`src/rtl/noc_local_injector_if.sv`:
```
// Shared NoC constants and the flit interface between a local injector and a
// router input port.
//
// noc_pkg             : default virtual-channel count and flit width.
// Noc_flit_interface  : one flit lane (Flit_Num = 1) shared by all VCs.
//   valid[Channel]    sender -> receiver, one-hot per VC, flit present
//   ready[Channel]    receiver -> sender, per-VC flit acceptance
//   vc_ready[Channel] receiver -> sender, VC free to start a new packet
//   flit[Flit_Num]    sender -> receiver, flit payload
//   is_header/is_tail sender -> receiver, packet framing flags
package noc_pkg;
  parameter int Noc_VC_Channel = 4;
  parameter int Noc_Data_Width = 32;
endpackage

interface Noc_flit_interface #(
  parameter int Channel    = noc_pkg::Noc_VC_Channel,
  parameter int Data_width = noc_pkg::Noc_Data_Width,
  parameter int Flit_Num   = 1
);
  logic [Channel-1:0]    valid;
  logic [Channel-1:0]    ready;
  logic [Channel-1:0]    vc_ready;
  logic [Data_width-1:0] flit      [Flit_Num];
  logic                  is_header [Flit_Num];
  logic                  is_tail   [Flit_Num];

  modport sender (
    output valid, flit, is_header, is_tail,
    input  ready, vc_ready
  );

  modport receiver (
    input  valid, flit, is_header, is_tail,
    output ready, vc_ready
  );
endinterface

```
`src/rtl/noc_local_injector.sv`:
```
// Local packet injector: takes a flit stream from a local source, allocates a
// virtual channel round-robin among the free ones, frames the stream into
// packets (header on first flit, tail on src_last or after Max_Len flits) and
// drives it into the NoC through a single output register.
//
// Ports:
//   clk, rst    single clock, synchronous active-high reset
//   src_valid   source flit present
//   src_ready   source flit accepted this cycle
//   src_data    source flit payload
//   src_last    source flit closes the packet
//   noc         Noc_flit_interface sender side (Flit_Num = 1)
//   busy        a packet is being sent (SEND state)
module noc_local_injector #(
  parameter int Channel    = noc_pkg::Noc_VC_Channel,
  parameter int Data_width = noc_pkg::Noc_Data_Width,
  parameter int Max_Len    = 16
) (
  input  logic                  clk,
  input  logic                  rst,
  input  logic                  src_valid,
  output logic                  src_ready,
  input  logic [Data_width-1:0] src_data,
  input  logic                  src_last,
  Noc_flit_interface.sender     noc,
  output logic                  busy
);

  localparam int Vc_w  = (Channel > 1) ? $clog2(Channel) : 1;
  localparam int Cnt_w = $clog2(Max_Len) + 1;

  typedef enum logic {IDLE, SEND} state_t;

  state_t                state_reg, state_next;
  logic [Vc_w-1:0]       rr_ptr_reg, rr_ptr_next;
  logic [Vc_w-1:0]       sel_vc_reg, sel_vc_next;
  logic                  out_v_reg, out_v_next;
  logic [Data_width-1:0] out_data_reg, out_data_next;
  logic                  out_hdr_reg, out_hdr_next;
  logic                  out_tail_reg, out_tail_next;
  logic [Cnt_w-1:0]      flit_cnt_reg, flit_cnt_next;
  logic                  tail_loaded_reg, tail_loaded_next;

  // ---------------------------------------------------------------------
  // Round-robin VC search. vc_ready is rotated so that bit 0 of vc_rot is
  // the VC at rr_ptr; the lowest set bit of vc_rot is the offset of the
  // winner from rr_ptr.
  // ---------------------------------------------------------------------
  logic [2*Channel-1:0] vc_double;
  logic [Channel-1:0]   vc_rot;
  logic [Vc_w-1:0]      grant_off;
  logic                 grant_found;
  logic [Vc_w:0]        grant_sum;
  logic [Vc_w:0]        grant_wrapped;
  logic [Vc_w-1:0]      grant_vc;
  logic [Vc_w:0]        ptr_sum;
  logic [Vc_w-1:0]      ptr_after;

  assign vc_double = {noc.vc_ready, noc.vc_ready};
  assign vc_rot    = vc_double[rr_ptr_reg +: Channel];

  always_comb begin
    grant_off = '0;
    for (int k = Channel - 1; k >= 0; k--) begin
      if (vc_rot[k]) begin
        grant_off = Vc_w'(k);
      end
    end
  end

  assign grant_found   = |vc_rot;
  assign grant_sum     = {1'b0, rr_ptr_reg} + {1'b0, grant_off};
  // Both operands are below Channel, so one conditional subtract is a full modulo.
  assign grant_wrapped = (grant_sum >= (Vc_w+1)'(Channel)) ? grant_sum - (Vc_w+1)'(Channel) : grant_sum;
  assign grant_vc      = grant_wrapped[Vc_w-1:0];
  assign ptr_sum       = {1'b0, grant_vc} + (Vc_w+1)'(1);
  assign ptr_after     = (ptr_sum == (Vc_w+1)'(Channel)) ? '0 : ptr_sum[Vc_w-1:0];

  // ---------------------------------------------------------------------
  // Handshakes
  // ---------------------------------------------------------------------
  logic out_ready;
  logic load;
  logic xfer;
  logic load_is_tail;

  assign out_ready    = noc.ready[sel_vc_reg];
  assign xfer         = out_v_reg & out_ready;
  // Once the tail sits in the output register nothing more is accepted, so a
  // following packet must go back through allocation.
  assign src_ready    = (state_reg == SEND) & ~tail_loaded_reg & (~out_v_reg | out_ready);
  assign load         = src_valid & src_ready;
  assign load_is_tail = src_last | (flit_cnt_reg == Cnt_w'(Max_Len - 1));

  // ---------------------------------------------------------------------
  // Next-state logic
  // ---------------------------------------------------------------------
  always_comb begin
    state_next       = state_reg;
    rr_ptr_next      = rr_ptr_reg;
    sel_vc_next      = sel_vc_reg;
    out_v_next       = out_v_reg;
    out_data_next    = out_data_reg;
    out_hdr_next     = out_hdr_reg;
    out_tail_next    = out_tail_reg;
    flit_cnt_next    = flit_cnt_reg;
    tail_loaded_next = tail_loaded_reg;

    case (state_reg)
      IDLE: begin
        if (src_valid && grant_found) begin
          state_next       = SEND;
          sel_vc_next      = grant_vc;
          rr_ptr_next      = ptr_after;
          flit_cnt_next    = '0;
          tail_loaded_next = 1'b0;
        end
      end
      SEND: begin
        if (xfer && out_tail_reg) begin
          state_next       = IDLE;
          out_v_next       = 1'b0;
          tail_loaded_next = 1'b0;
        end else begin
          if (xfer) begin
            out_v_next = 1'b0;
          end
          if (load) begin
            out_v_next    = 1'b1;
            out_data_next = src_data;
            out_hdr_next  = (flit_cnt_reg == '0);
            out_tail_next = load_is_tail;
            flit_cnt_next = flit_cnt_reg + Cnt_w'(1);
            if (load_is_tail) begin
              tail_loaded_next = 1'b1;
            end
          end
        end
      end
      default: begin
        state_next = IDLE;
      end
    endcase
  end

  always_ff @(posedge clk) begin
    if (rst) begin
      state_reg       <= IDLE;
      rr_ptr_reg      <= '0;
      sel_vc_reg      <= '0;
      out_v_reg       <= 1'b0;
      out_data_reg    <= '0;
      out_hdr_reg     <= 1'b0;
      out_tail_reg    <= 1'b0;
      flit_cnt_reg    <= '0;
      tail_loaded_reg <= 1'b0;
    end else begin
      state_reg       <= state_next;
      rr_ptr_reg      <= rr_ptr_next;
      sel_vc_reg      <= sel_vc_next;
      out_v_reg       <= out_v_next;
      out_data_reg    <= out_data_next;
      out_hdr_reg     <= out_hdr_next;
      out_tail_reg    <= out_tail_next;
      flit_cnt_reg    <= flit_cnt_next;
      tail_loaded_reg <= tail_loaded_next;
    end
  end

  // ---------------------------------------------------------------------
  // Outputs: the single output lane is steered onto the allocated VC only.
  // ---------------------------------------------------------------------
  for (genvar gi = 0; gi < Channel; gi++) begin : g_valid
    assign noc.valid[gi] = out_v_reg & (sel_vc_reg == Vc_w'(gi));
  end

  assign noc.flit[0]      = out_data_reg;
  assign noc.is_header[0] = out_hdr_reg;
  assign noc.is_tail[0]   = out_tail_reg;
  assign busy             = (state_reg == SEND);

endmodule

```
`src/flat_wrapper.sv`:
```
// flat-port wrapper written by rule: the top's interface ports become plain ports
module noc_local_injector_flat 
#(
  parameter int Channel    = noc_pkg::Noc_VC_Channel,
  parameter int Data_width = noc_pkg::Noc_Data_Width,
  parameter int Max_Len    = 16
)
  (clk, rst, src_valid, src_ready, src_data, src_last, busy, noc_valid, noc_flit, noc_is_header, noc_is_tail, noc_ready, noc_vc_ready);
  Noc_flit_interface #(.Channel(Channel), .Data_width(Data_width), .Flit_Num(1)) noc_i ();
  input  logic clk;
  input  logic rst;
  input  logic src_valid;
  output logic src_ready;
  input  logic [Data_width-1:0] src_data;
  input  logic src_last;
  output logic busy;
  output wire logic [$bits(noc_i.valid)-1:0] noc_valid;
  output wire logic [$bits(noc_i.flit)-1:0] noc_flit;
  output wire logic [$bits(noc_i.is_header)-1:0] noc_is_header;
  output wire logic [$bits(noc_i.is_tail)-1:0] noc_is_tail;
  input wire logic [$bits(noc_i.ready)-1:0] noc_ready;
  input wire logic [$bits(noc_i.vc_ready)-1:0] noc_vc_ready;
  assign noc_valid = noc_i.valid;
  assign noc_flit = {>>{noc_i.flit}};
  assign noc_is_header = {>>{noc_i.is_header}};
  assign noc_is_tail = {>>{noc_i.is_tail}};
  assign noc_i.ready = noc_ready;
  assign noc_i.vc_ready = noc_vc_ready;
  noc_local_injector #(.Channel(Channel), .Data_width(Data_width), .Max_Len(Max_Len)) u_core (.clk(clk), .rst(rst), .src_valid(src_valid), .src_ready(src_ready), .src_data(src_data), .src_last(src_last), .noc(noc_i), .busy(busy));
endmodule
```
`config.mk`:
```
export PLATFORM = asap7
export DESIGN_NAME = noc_local_injector_flat
export DESIGN_NICKNAME = d
export VERILOG_FILES = /design/src/rtl/noc_local_injector_if.sv /design/src/rtl/noc_local_injector.sv /design/src/flat_wrapper.sv
export SDC_FILE = /design/constraint.sdc
export NUM_CORES = 1
export LEC_CHECK = 0
export BUFFER_PORTS_ARGS = -buffer_cell BUFx2_ASAP7_75t_R
export CORE_MARGIN = 1
export CORE_UTILIZATION = 30
export CORNER = BC
export DETAILED_ROUTE_END_ITERATION = 12
export PLACE_DENSITY = 0.51
export SYNTH_ARGS = -nofsm -noshare
export SYNTH_HDL_FRONTEND = slang
export SYNTH_SLANG_ARGS = --single-unit
```
`constraint.sdc`:
```
# times in ps, capacitances in fF
create_clock -name clk -period 215 [get_ports clk]
set_clock_uncertainty 5 [all_clocks]
set_input_delay 32.25 -clock clk [delete_from_list [all_inputs] [get_ports clk]]
set_output_delay 32.25 -clock clk [all_outputs]
set_load 1 [all_outputs]
```
Word level (Yosys, flattened, before mapping)
Index checks and enable logic that the tools add are counted.
{"block": "totals", "register_bits": 46, "inputBits": 44, "out_inout_bits": 40, "wordCells": 74}
{"block": "classes", "add_sub_neg": 4, "order_cmp": 2, "n_eq_ne": 10, "shift": 1, "n_mux": 23, "n_bitwise": 14, "reduce_logical": 11}
{"operator": "two-way mux 5 bit", "count": 3}
{"operator": "two-way mux 2 bit", "count": 6}
{"operator": "two-way mux 1 bit", "count": 10}
{"operator": "one-hot mux 5 bit (2 select lines)", "count": 1}
{"operator": "AND reduction 3 bit", "count": 3}
{"operator": "AND 1 bit", "count": 8}
{"operator": "variable part select 8 x 3 -> 4 bit", "count": 1}
{"operator": "inequality test 3 bit (second input constant)", "count": 2}
{"operator": "adder 5 x 1 -> 5 bit (second input constant)", "count": 1}
{"operator": "equality test 5 x 4 -> 1 bit (second input constant)", "count": 1}
{"operator": "logical NOT 5 bit", "count": 1}
{"operator": "equality test 2 bit (second input constant)", "count": 2}
{"operator": "inequality test 2 bit (second input constant)", "count": 2}
{"operator": "NOT 1 bit", "count": 4}
{"operator": "one-hot mux 1 bit (2 select lines)", "count": 2}
{"operator": "AND reduction 2 bit", "count": 2}
{"operator": "OR reduction 4 bit", "count": 1}
{"operator": "adder 2 x 1 -> 3 bit (second input constant)", "count": 1}
{"operator": "adder 2 x 2 -> 3 bit", "count": 1}
{"operator": "equality test 3 bit (second input constant)", "count": 1}
{"operator": ">= comparator 3 bit (second input constant)", "count": 1}
{"operator": "less-than comparator 2 x 3 -> 1 bit (second input constant)", "count": 1}
{"operator": "nonzero test 3 bit", "count": 1}
{"operator": "binary-select mux 1 bit (select 2 bit)", "count": 1}
{"operator": "other kinds (6)", "count": 8}

Logic depth before layout (Yosys ltp)
Gate-level depths: netlist (run 1).
{"block": "logic_depth", "depth_word": 11, "ltp_mapped": 7, "mapped_depth_nobuf": 5}

Worst setup path before layout (run 1)
OpenSTA, ideal clock, no wires.
{"block": "synth_path", "kind": "reg-to-reg", "startpoint": "register u_core.sel_vc_reg[0]", "endpoint": "register u_core.flit_cnt_reg[2]", "setup_time_ps": 15.1, "arrival_ps": 180.8, "required_ps": 194.9, "setup_slack_ps": 14.0, "stages_incl_launch_ff": 8, "n_path_buf": 2, "synth_period_minus_slack_ps": 201.0, "cell_sequence": "DFFHQNx1 > BUFx6f > NAND2x2 > OA211x2 > OA31x2 > BUFx6f > OA211x2 > OA31x2"}
{"block": "synth_between", "elab_chain_len": 7, "word_cells_on_any_way": 10, "cone_classes": "2 x eq/ne; 2 x mux; 4 x bitwise; 2 x reduce/logical"}
{"element": "from (decl)", "line_no": "noc_local_injector.sv:36", "text": "logic [Vc_w-1:0] sel_vc_reg, sel_vc_next;"}
{"element": "from (signal assigned)", "line_no": "noc_local_injector.sv:160", "text": "sel_vc_reg <= sel_vc_next;"}
{"element": "binary-select mux 1 bit (select 2 bit) *", "line_no": "noc_local_injector.sv:87", "text": "assign out_ready = noc.ready[sel_vc_reg];"}
{"element": "two-way mux 1 bit (implied by the code) *", "line_no": "noc_local_injector.sv:87"}
{"element": "OR 1 bit", "line_no": "noc_local_injector.sv:91", "text": "assign src_ready = (state_reg == SEND) & ~tail_loaded_reg & (~out_v_reg | out_ready);"}
{"element": "AND 1 bit", "line_no": "noc_local_injector.sv:91"}
{"element": "AND 1 bit", "line_no": "noc_local_injector.sv:92", "text": "assign load = src_valid & src_ready;"}
{"element": "inequality test 2 bit (no source line)"}
{"element": "AND reduction 3 bit (no source line) *"}
{"element": "to (signal assigned)", "line_no": "noc_local_injector.sv:165", "text": "flit_cnt_reg <= flit_cnt_next;"}
{"element": "to (decl)", "line_no": "noc_local_injector.sv:41", "text": "logic [Cnt_w-1:0] flit_cnt_reg, flit_cnt_next;"}
Every way passes the cells marked *; elsewhere a longest branch is shown, timed or not. The select of a mux whose other input is x is not followed.
A chain may end at the register's enable or synchronous reset.

Worst setup path after layout (run 1)
{"block": "layout_path", "startpoint": "register u_core.sel_vc_reg[0]", "endpoint": "output port src_ready"}
{"block": "layout_between", "elab_chain_len": 4}
{"element": "binary-select mux 1 bit (select 2 bit)", "line_no": "noc_local_injector.sv:87"}
{"element": "two-way mux 1 bit (implied by the code)", "line_no": "noc_local_injector.sv:87"}
{"element": "OR 1 bit", "line_no": "noc_local_injector.sv:91"}
{"element": "AND 1 bit", "line_no": "noc_local_injector.sv:91"}
{"element": "to (decl)", "line_no": "flat_wrapper.sv:13", "text": "output logic src_ready;"}
No other way between the ends. The select of a mux whose other input is x is not followed.

==> flow_summary.ini, run 1 <==
[finish]
syn_to_final_growth_pct = 26.9
layout_commonest_cell = BUFx2
number_of_antenna_repair_diodes = 0
largest_reg_flops = 32
multi_input_area_um2 = 17.6
design.final.nets = 420
stdcell_area_um2 = 45.5
instances_no_fill = 457
n_fill_cell = 593
proportion_of_layout_cells_with_a_drive_suffix_above_1_pct = 50.9
register_area_um2 = 13.4
mostFrequentLayoutCells = BUFx2 (87), INVx1 (51), OA211x2 (46)

[power]
leakagePower_nw = 28.8
power.share.clock_pct = 30.1
net-switching-power_uw = 216
cell_internal_pwr_uw = 579
power_density_of_the_placed_cells_nw_per_um2 = 17500
power_frac_comb_pct = 23.7
irDropWorstVdd_v = 0.00604
sequentialPowerShare_pct = 46.2
netSwitchingFraction_pct = 27.1

[synthesis]
syn_area_um2 = 35.8
ys_seq_elements = 46
synth-seq-area-share_pct = 37.4
syn-mean-instance-area_um2 = 0.126
synthesis.nets = 329
yosysWarnings = 1
async_reset_ff_share_pct = 0
ys.flop_type = DFFHQNx1
synth.lib_cells_used.distinct = 33
syn-instance-count = 285

[floorplan]
fp-row-count = 40
core_footprint_um2 = 117
fp.dieW_um = 12.9
full_die_area_um2 = 167
die_span_y_um = 12.9
floorplan.initialDensity_pct = 30.6
num_io_pins = 84

[grt]
gr-total-overflow = 0
grt_pass1_wl_um = 1230
first_global_vias = 2619
grt_start_max_net_pins = 25
gr-usage-all-layers_pct = 5.66

[sta]
timing_hold_violations_final = 0
postLayoutSetupSlackWorst_ps = -18.1
timing_worst_slew_pin_value_ps = 65.4
minimum_period_implied_by_the_final_worst_setup_slack_ps = 233
grt_setup_unrepaired = yes
final-max-slew-violation-count = 0
min_period_over_period_pct = 108
final_setup_vio_count = 6
max_slew_margin_pct = 79.6
max_clock_freq_mhz = 4290

[critical_path]
critPathMaxFanout = 6
critical_path.startpoint_type = flip-flop
worst-endpoint-arrival_ps = 196
timing.critical_path.to_type = output pin
criticalPathCategory = flip-flop to output pin
worstPathRequired_ps = 178

[clocking]
clk-insertion-delay-late_ps = 43
clk_root_buffer_cell = BUFx4
clk_pin_slew_ps = 21
cts-htree-levels = 2
cts_made_buffers = 5
cts_max_path_buffers = 2
clock_tree_from_tritoncts = built
clkSinkCount = 46

[detailed_routing]
via_per_inst = 6.23
drt-total-wl_um = 823
number_of_iterations_in_the_first_detailed_routing_pass = 3
routed_wire_per_std_cell_um = 1.80
post-route-drc-count = 0
initialDrtViolationCount = 82
routed-via-count = 2846
ant_nets = 0

[hold_path]
min_path_type = primary input to flip-flop

[placed_design]
globalplace.congestion = 0.513
place_hpwl_um = 586
portBuffers = 83
dpl.cell_count = 436
placed_inst_area_um2 = 43.1

[flow_run]
maxCapViolations = 0

[run_status]
run_status = finished with violations
violations = setup timing
final cells by class:
type                    count  share of cell area, %
repair buffers            110                   19.2
inverters                  52                   5.03
flip-flops and latches     46                   29.6
clock buffers               7                   2.24
well taps                  80                   5.13
clock inverters             1                  0.160
multi-input cells         161                   38.7
cell usage after synthesis (2+ instances only):
master	instances	share of area (%)
OAI21x1	3	0.98
OR3x1	37	9.0
AND2x2	5	1.2
OA31x2	3	1.8
OR4x1	4	1.1
BUFx2	13	2.6
OR2x2	5	1.2
OA21x2	8	2.3
AOI211x1	7	3.4
BUFx6f	7	2.8
INVx1	51	6.2
DFFHQNx1	46	37
AO221x1	3	1.2
BUFx3	5	1.2
NAND2x1	9	2.2
NOR2x1	9	2.2
AND3x1	5	1.2
AOI21x1	2	0.65
AO21x1	4	0.98
OA211x2	46	15
metrics by stage:
step	utilization, %	hold WS (ps)	total power, mW	TNS [ps]	setup WS, ps
5_1_grt	38.8	13.1	0.818	-127	-23.0
3_5_place_dp	36.8	39.7	0.558	0	5.66
3_3_place_gp	36.8	39.2	0.558	0	7.55
4_1_cts	38.0	11.4	0.795	-17.3	-17.3
6_report	38.8	11.5	0.795	-23.6	-18.1
2_1_floorplan	-	38.6	0.512	0	14.0
path summary, 6_finish.rpt:
| kind | start | endpoint | slack [ps] | cells past startpoint |
|---|---|---|---|---|
| worst max-delay path | u_core.sel_vc_reg[0]$_SDFFE_PP0P_ | src_ready | -18 | 6 |
| worst min-delay path | rst | u_core.noc.is_header$_SDFFE_PP0P_ | 11 | 3 |
| worst max register to register | u_core.sel_vc_reg[0]$_SDFFE_PP0P_ | u_core.noc.flit[0]$_SDFFE_PP0P_ | -1 | 8 |
| worst min register to register | u_core.noc.is_header$_SDFFE_PP0P_ | u_core.noc.is_header$_SDFFE_PP0P_ | 40 | 3 |
repair_timing:
item,4_1_cts,5_1_grt
hold buffers,1,0
pin swaps,4,8
endpoints found under the setup margin,1,9
hold endpoints to repair,1,0
gates cloned,0,5
gates resized for setup,3,6
setup buffers,3,5
power by group through the flow:
stage / clock, mW / sequential, mW / combinational, mW
4_1_cts: 0.244 / 0.367 / 0.183
2_1_floorplan: 0 / 0.374 / 0.138
3_3_place_gp: 0 / 0.381 / 0.178
5_1_grt: 0.251 / 0.368 / 0.199
6_report: 0.239 / 0.367 / 0.189
3_5_place_dp: 0 / 0.381 / 0.177
logic make-up (layout without fill, tap and decap cells):
family	Yosys count	in the layout	synth area share (%)
AO/OA/AOI/OAI	79	79	27.4
buffers and inverters	78	170	13.4
flip-flops	46	46	37.4
AND/OR/NAND/NOR	82	82	21.7
metal layers:
| layer | up-vias | routed length (um) | GRT usage, % |
|---|---|---|---|
| M2 | 1480 | 360 | 14.1 |
| M5 | 0 | 29 | 1.57 |
| M1 | 1163 | - | - |
| M6 | 0 | 0 | 0 |
| M3 | 166 | 348 | 9.89 |
| M7 | - | 0 | 0 |
| M4 | 37 | 84 | 2.36 |
critical path: stages, from the launching register on:
cell and delay (ps):
DFFHQNx2 55, NAND2x1 16, OA211x2 22, OR2x2 15
INVx1 5, OA211x2 23, BUFx3 14
(Power assumes the default switching activity.)
==> run 2, diff against run 1 <==
--- a/config.mk
+++ b/config.mk
@@ -9,6 +9,7 @@
 export CORE_MARGIN = 1
 export CORE_UTILIZATION = 30
 export CORNER = BC
+export CTS_BUF_LIST = BUFx8_ASAP7_75t_R
 export DETAILED_ROUTE_END_ITERATION = 12
 export PLACE_DENSITY = 0.51
 export SYNTH_ARGS = -nofsm -noshare
==> flow_summary.ini, run 2 (synthesis gave the netlist of run 1 again) <==
[finish]
stdcell_area_um2 = 44.5
instances_no_fill = 447
proportion_of_layout_cells_with_a_drive_suffix_above_1_pct = 49.3
number_of_antenna_repair_diodes = 0
finish.utilization_pct = 37.9
syn_to_final_growth_pct = 24.1
mostFrequentLayoutCells = BUFx2 (82), INVx1 (52), OA211x2 (46)
layout_commonest_cell = BUFx2
largest_reg_flops = 32
design.final.nets = 410
n_fill_cell = 586

[clocking]
clock_tree_from_tritoncts = built
cts_max_path_buffers = 2
clk-insertion-delay-late_ps = 38
clk_pin_slew_ps = 14
clkSinkCount = 46
cts_made_buffers = 5
cts-htree-levels = 2
clk_root_buffer_cell = BUFx8

[power]
power_density_of_the_placed_cells_nw_per_um2 = 17500
power.share.clock_pct = 29.4
cell_internal_pwr_uw = 562
leakagePower_nw = 27.8
power_frac_comb_pct = 23.2
irDropWorstVdd_v = 0.00658
finalPower_uw = 779
netSwitchingFraction_pct = 27.9
sequentialPowerShare_pct = 47.4
net-switching-power_uw = 217

[critical_path]
worstPathRequired_ps = 178
worst-endpoint-arrival_ps = 188
timing.critical_path.to_type = output pin
critPathMaxFanout = 6
path_common_cell = OA211x2
cp_slowest_cell = DFFHQNx2
criticalPathCategory = flip-flop to output pin
critical_path.startpoint_type = flip-flop
critical_path.cell_chain = NAND2x1 -> OA211x2 -> OR2x2 -> INVx1 -> OA211x2 -> BUFx3
timing.critical_path.slowest_cell_delay_ps = 54

[sta]
minimum_period_implied_by_the_final_worst_setup_slack_ps = 225
max_slew_margin_pct = 79.6
timing_worst_slew_pin_value_ps = 65.2
final-max-slew-violation-count = 0
timing.setup.tns_ps = -10.3
timing_hold_violations_final = 0
final_setup_vio_count = 1
min_period_over_period_pct = 105
postLayoutSetupSlackWorst_ps = -10.3
hold-worst-slack_ps = 7.87
max_clock_freq_mhz = 4440
grt_setup_unrepaired = yes

[floorplan]
die_span_y_um = 12.9
core_footprint_um2 = 117
fp-row-count = 40
full_die_area_um2 = 167
fp.dieW_um = 12.9
floorplan.initialDensity_pct = 30.6
num_io_pins = 84

[detailed_routing]
drt-total-wl_um = 793
routed-via-count = 2816
via_per_inst = 6.30
post-route-drc-count = 0
routed_wire_per_std_cell_um = 1.77
ant_nets = 0
number_of_iterations_in_the_first_detailed_routing_pass = 4
initialDrtViolationCount = 64

[run_status]
run_status = finished with violations
violations = setup timing

[placed_design]
portBuffers = 83
dpl.cell_count = 436
placed_inst_area_um2 = 43.1
place_hpwl_um = 586
globalplace.congestion = 0.513
dp_slack_ps = 5.66

[grt]
grt_pass1_wl_um = 1230
gr-usage-all-layers_pct = 5.65
gr-total-overflow = 0
grt_start_max_net_pins = 25
first_global_vias = 2617

[hold_path]
min_path_type = primary input to flip-flop

[flow_run]
maxCapViolations = 0
run 2: area by class of cell:
type	count	area (um2)	share of cell area, %
Clock buffer	5	0.875	1.97
Multi-Input combinational cell	161	17.6	39.6
Tap cell	80	2.33	5.24
Clock inverter	3	0.204	0.459
Timing Repair Buffer	100	7.73	17.4
Sequential cell	46	13.4	30.2
Inverter	52	2.29	5.15
run 2: power by group through the flow:
| stage | Sequential [mW] | Combinational, mW | Clock, mW |
|---|---|---|---|
| floorplan | 0.374 | 0.138 | 0 |
| global placement | 0.381 | 0.178 | 0 |
| detailed placement | 0.381 | 0.177 | 0 |
| CTS | 0.370 | 0.183 | 0.233 |
| global route | 0.370 | 0.190 | 0.242 |
| finish | 0.370 | 0.181 | 0.229 |
run 2: repair_timing:
item / 4_1_cts / 5_1_grt
cloned: 0 / 0
pin swaps: 4 / 1
hold buffers: 0 / 0
setup buffers: 3 / 0
resized for setup: 3 / 0
setup endpoints to repair: 1 / 1
run 2: critical path, delay by kind of cell (launching register included):
kind,cells,cell delay (ps)
AOI/OAI and AO/OA,2,45
DFF,1,54
and+or+nand+nor,2,32
buffers and inverters,2,19
run 2: final timing paths:
kind | from | cells after the start | slack [ps] | end
setup / recovery | u_core.sel_vc_reg[0]$_SDFFE_PP0P_ | 6 | -10 | src_ready
hold / removal | rst | 2 | 8 | u_core.noc.is_header$_SDFFE_PP0P_
setup reg to reg | u_core.sel_vc_reg[0]$_SDFFE_PP0P_ | 7 | 4 | u_core.flit_cnt_reg[2]$_SDFFE_PP0P_
hold reg to reg | u_core.noc.is_header$_SDFFE_PP0P_ | 3 | 40 | u_core.noc.is_header$_SDFFE_PP0P_
run 2: layer usage:
metal	vias to the layer above	routed length, um	GRT usage, %	part of all wire [%]
M1	1143	-	-	-
M2	1461	343	13.9	43
M3	171	338	10.0	43
M4	39	81	2.36	10
M5	2	29	1.57	3.7
M6	0	0	0	0
M7	-	0	0	0
==> run 3, diff against run 2 <==
--- a/config.mk
+++ b/config.mk
@@ -11,6 +11,7 @@
 export CORNER = BC
 export CTS_BUF_LIST = BUFx8_ASAP7_75t_R
 export DETAILED_ROUTE_END_ITERATION = 12
+export MAX_ROUTING_LAYER = M5
 export PLACE_DENSITY = 0.51
 export SYNTH_ARGS = -nofsm -noshare
 export SYNTH_HDL_FRONTEND = slang
==> flow_summary.ini, run 3 (synthesis gave the netlist of run 1 again) <==
[floorplan]
full_die_area_um2 = 167
core_footprint_um2 = 117
num_io_pins = 84
floorplan.initialDensity_pct = 30.6
fp.dieW_um = 12.9
die_span_y_um = 12.9
fp-row-count = 40

[placed_design]
globalplace.congestion = 0.539
dp_slack_ps = 6.13
placed_inst_area_um2 = 43.1
dpl.cell_count = 436
place_hpwl_um = 589
portBuffers = 83

[grt]
gr-usage-all-layers_pct = 7.50
grt_pass1_wl_um = 1250
first_global_vias = 2645
gr-total-overflow = 0
grt_start_max_net_pins = 25

[sta]
final_setup_vio_count = 1
timing.setup.tns_ps = -10.2
hold-worst-slack_ps = 7.87
postLayoutSetupSlackWorst_ps = -10.2
timing_worst_slew_pin_value_ps = 67.0
min_period_over_period_pct = 105
minimum_period_implied_by_the_final_worst_setup_slack_ps = 225
max_clock_freq_mhz = 4440
grt_setup_unrepaired = yes
max_slew_margin_pct = 79.1
final-max-slew-violation-count = 0
timing_hold_violations_final = 0

[finish]
mostFrequentLayoutCells = BUFx2 (82), INVx1 (51), OA211x2 (46)
finish.utilization_pct = 38.3
design.final.nets = 410
layout_commonest_cell = BUFx2
proportion_of_layout_cells_with_a_drive_suffix_above_1_pct = 49.6
syn_to_final_growth_pct = 25.1
largest_reg_flops = 32
stdcell_area_um2 = 44.8
instances_no_fill = 447
number_of_antenna_repair_diodes = 0

[critical_path]
timing.critical_path.to_type = output pin
worstPathRequired_ps = 178
path_common_cell = OA211x2
criticalPathCategory = flip-flop to output pin
cp_slowest_cell = DFFHQNx2
critPathMaxFanout = 6
rr_endpoint = u_core.noc.flit[3]$_SDFFE_PP0P_
critical_path.startpoint_type = flip-flop
worst-endpoint-arrival_ps = 188
timing.rr.start = u_core.sel_vc_reg[0]$_SDFFE_PP0P_
setup.reg_to_reg.worst_slack_ps = 2
timing.critical_path.slowest_cell_delay_ps = 52
critical_path.cell_chain = NAND2x1 -> OA211x2 -> OR2x2 -> INVx1 -> OA211x2 -> BUFx3
cell_count_of_the_worst_reg_to_reg_path = 7

[flow_run]
maxCapViolations = 0

[detailed_routing]
routed-via-count = 2851
drt-total-wl_um = 794
routed_wire_per_std_cell_um = 1.78
initialDrtViolationCount = 51
post-route-drc-count = 0
ant_nets = 0
number_of_iterations_in_the_first_detailed_routing_pass = 3
via_per_inst = 6.38

[clocking]
clk_pin_slew_ps = 14
cts-htree-levels = 2
cts_made_buffers = 5
clk_root_buffer_cell = BUFx8
postCtsHoldBufs = 0
cts_max_path_buffers = 2
clk-insertion-delay-late_ps = 38
clock_tree_from_tritoncts = built
clkSinkCount = 46

[power]
irDropWorstVdd_v = 0.00837
power_density_of_the_placed_cells_nw_per_um2 = 18200
leakagePower_nw = 28.3
finalPower_uw = 818

[hold_path]
min_to = u_core.noc.is_header$_SDFFE_PP0P_
min_delay_path_depth = 2
holdCritStartpoint = rst
min_path_type = primary input to flip-flop

[run_status]
run_status = finished with violations
violations = setup timing
run 3: cell count changes in the layout (fill, tap and decap cells not counted):
cell     previous run  this run
INVx3               1         0
INVx1              52        51
INVx5               0         1
BUFx12f             0         1
BUFx6f              3         2
INVx4               1         0
BUFx8               5         7
run 3: power by group:
group / switching [mW] / internal, mW
registers: 0.0137 / 0.356
clock network: 0.115 / 0.151
logic: 0.0874 / 0.0947
total: 0.216 / 0.602
run 3: worst max-delay path by stage:
stage                                                 start                                   to  cells after the start
after detailed placement  u_core.sel_vc_reg[0]$_SDFFE_PP0P_  u_core.flit_cnt_reg[2]$_SDFFE_PP0P_                      6
after floorplan           u_core.sel_vc_reg[0]$_SDFFE_PP0P_  u_core.flit_cnt_reg[2]$_SDFFE_PP0P_                      7
after CTS                 u_core.sel_vc_reg[0]$_SDFFE_PP0P_                            src_ready                      6
final                     u_core.sel_vc_reg[0]$_SDFFE_PP0P_                            src_ready                      6
after global routing      u_core.sel_vc_reg[0]$_SDFFE_PP0P_                            src_ready                      6
after global placement    u_core.sel_vc_reg[0]$_SDFFE_PP0P_  u_core.flit_cnt_reg[2]$_SDFFE_PP0P_                      6
run 3: routing by layer:
layer | global-route usage, % | wire, um
M7 | - | 0
M6 | - | 0
M5 | 1.96 | 34
M4 | 2.26 | 77
M3 | 9.90 | 329
M2 | 14.3 | 353
run 3: timing repair:
action	4_1_cts	5_1_grt
resized for setup	3	1
setup buffers	3	0
setup endpoints to repair	1	8
gates cloned	0	0
pin swaps	4	0
run 3: cell type report:
class	count	area (um2)
Sequential cell	46	13.4
Clock buffer	7	1.22
Tap cell	80	2.33
Timing Repair Buffer	100	7.84
Clock inverter	1	0.102
Multi-Input combinational cell	161	17.6
Inverter	52	2.29
Fill cell	581	72.4
run 3: critical path, delay by kind of cell (launching register included):
kind,cells,cell delay [ps]
compound gates,2,49
flops,1,52
simple gates,2,29
buf+inv,2,19
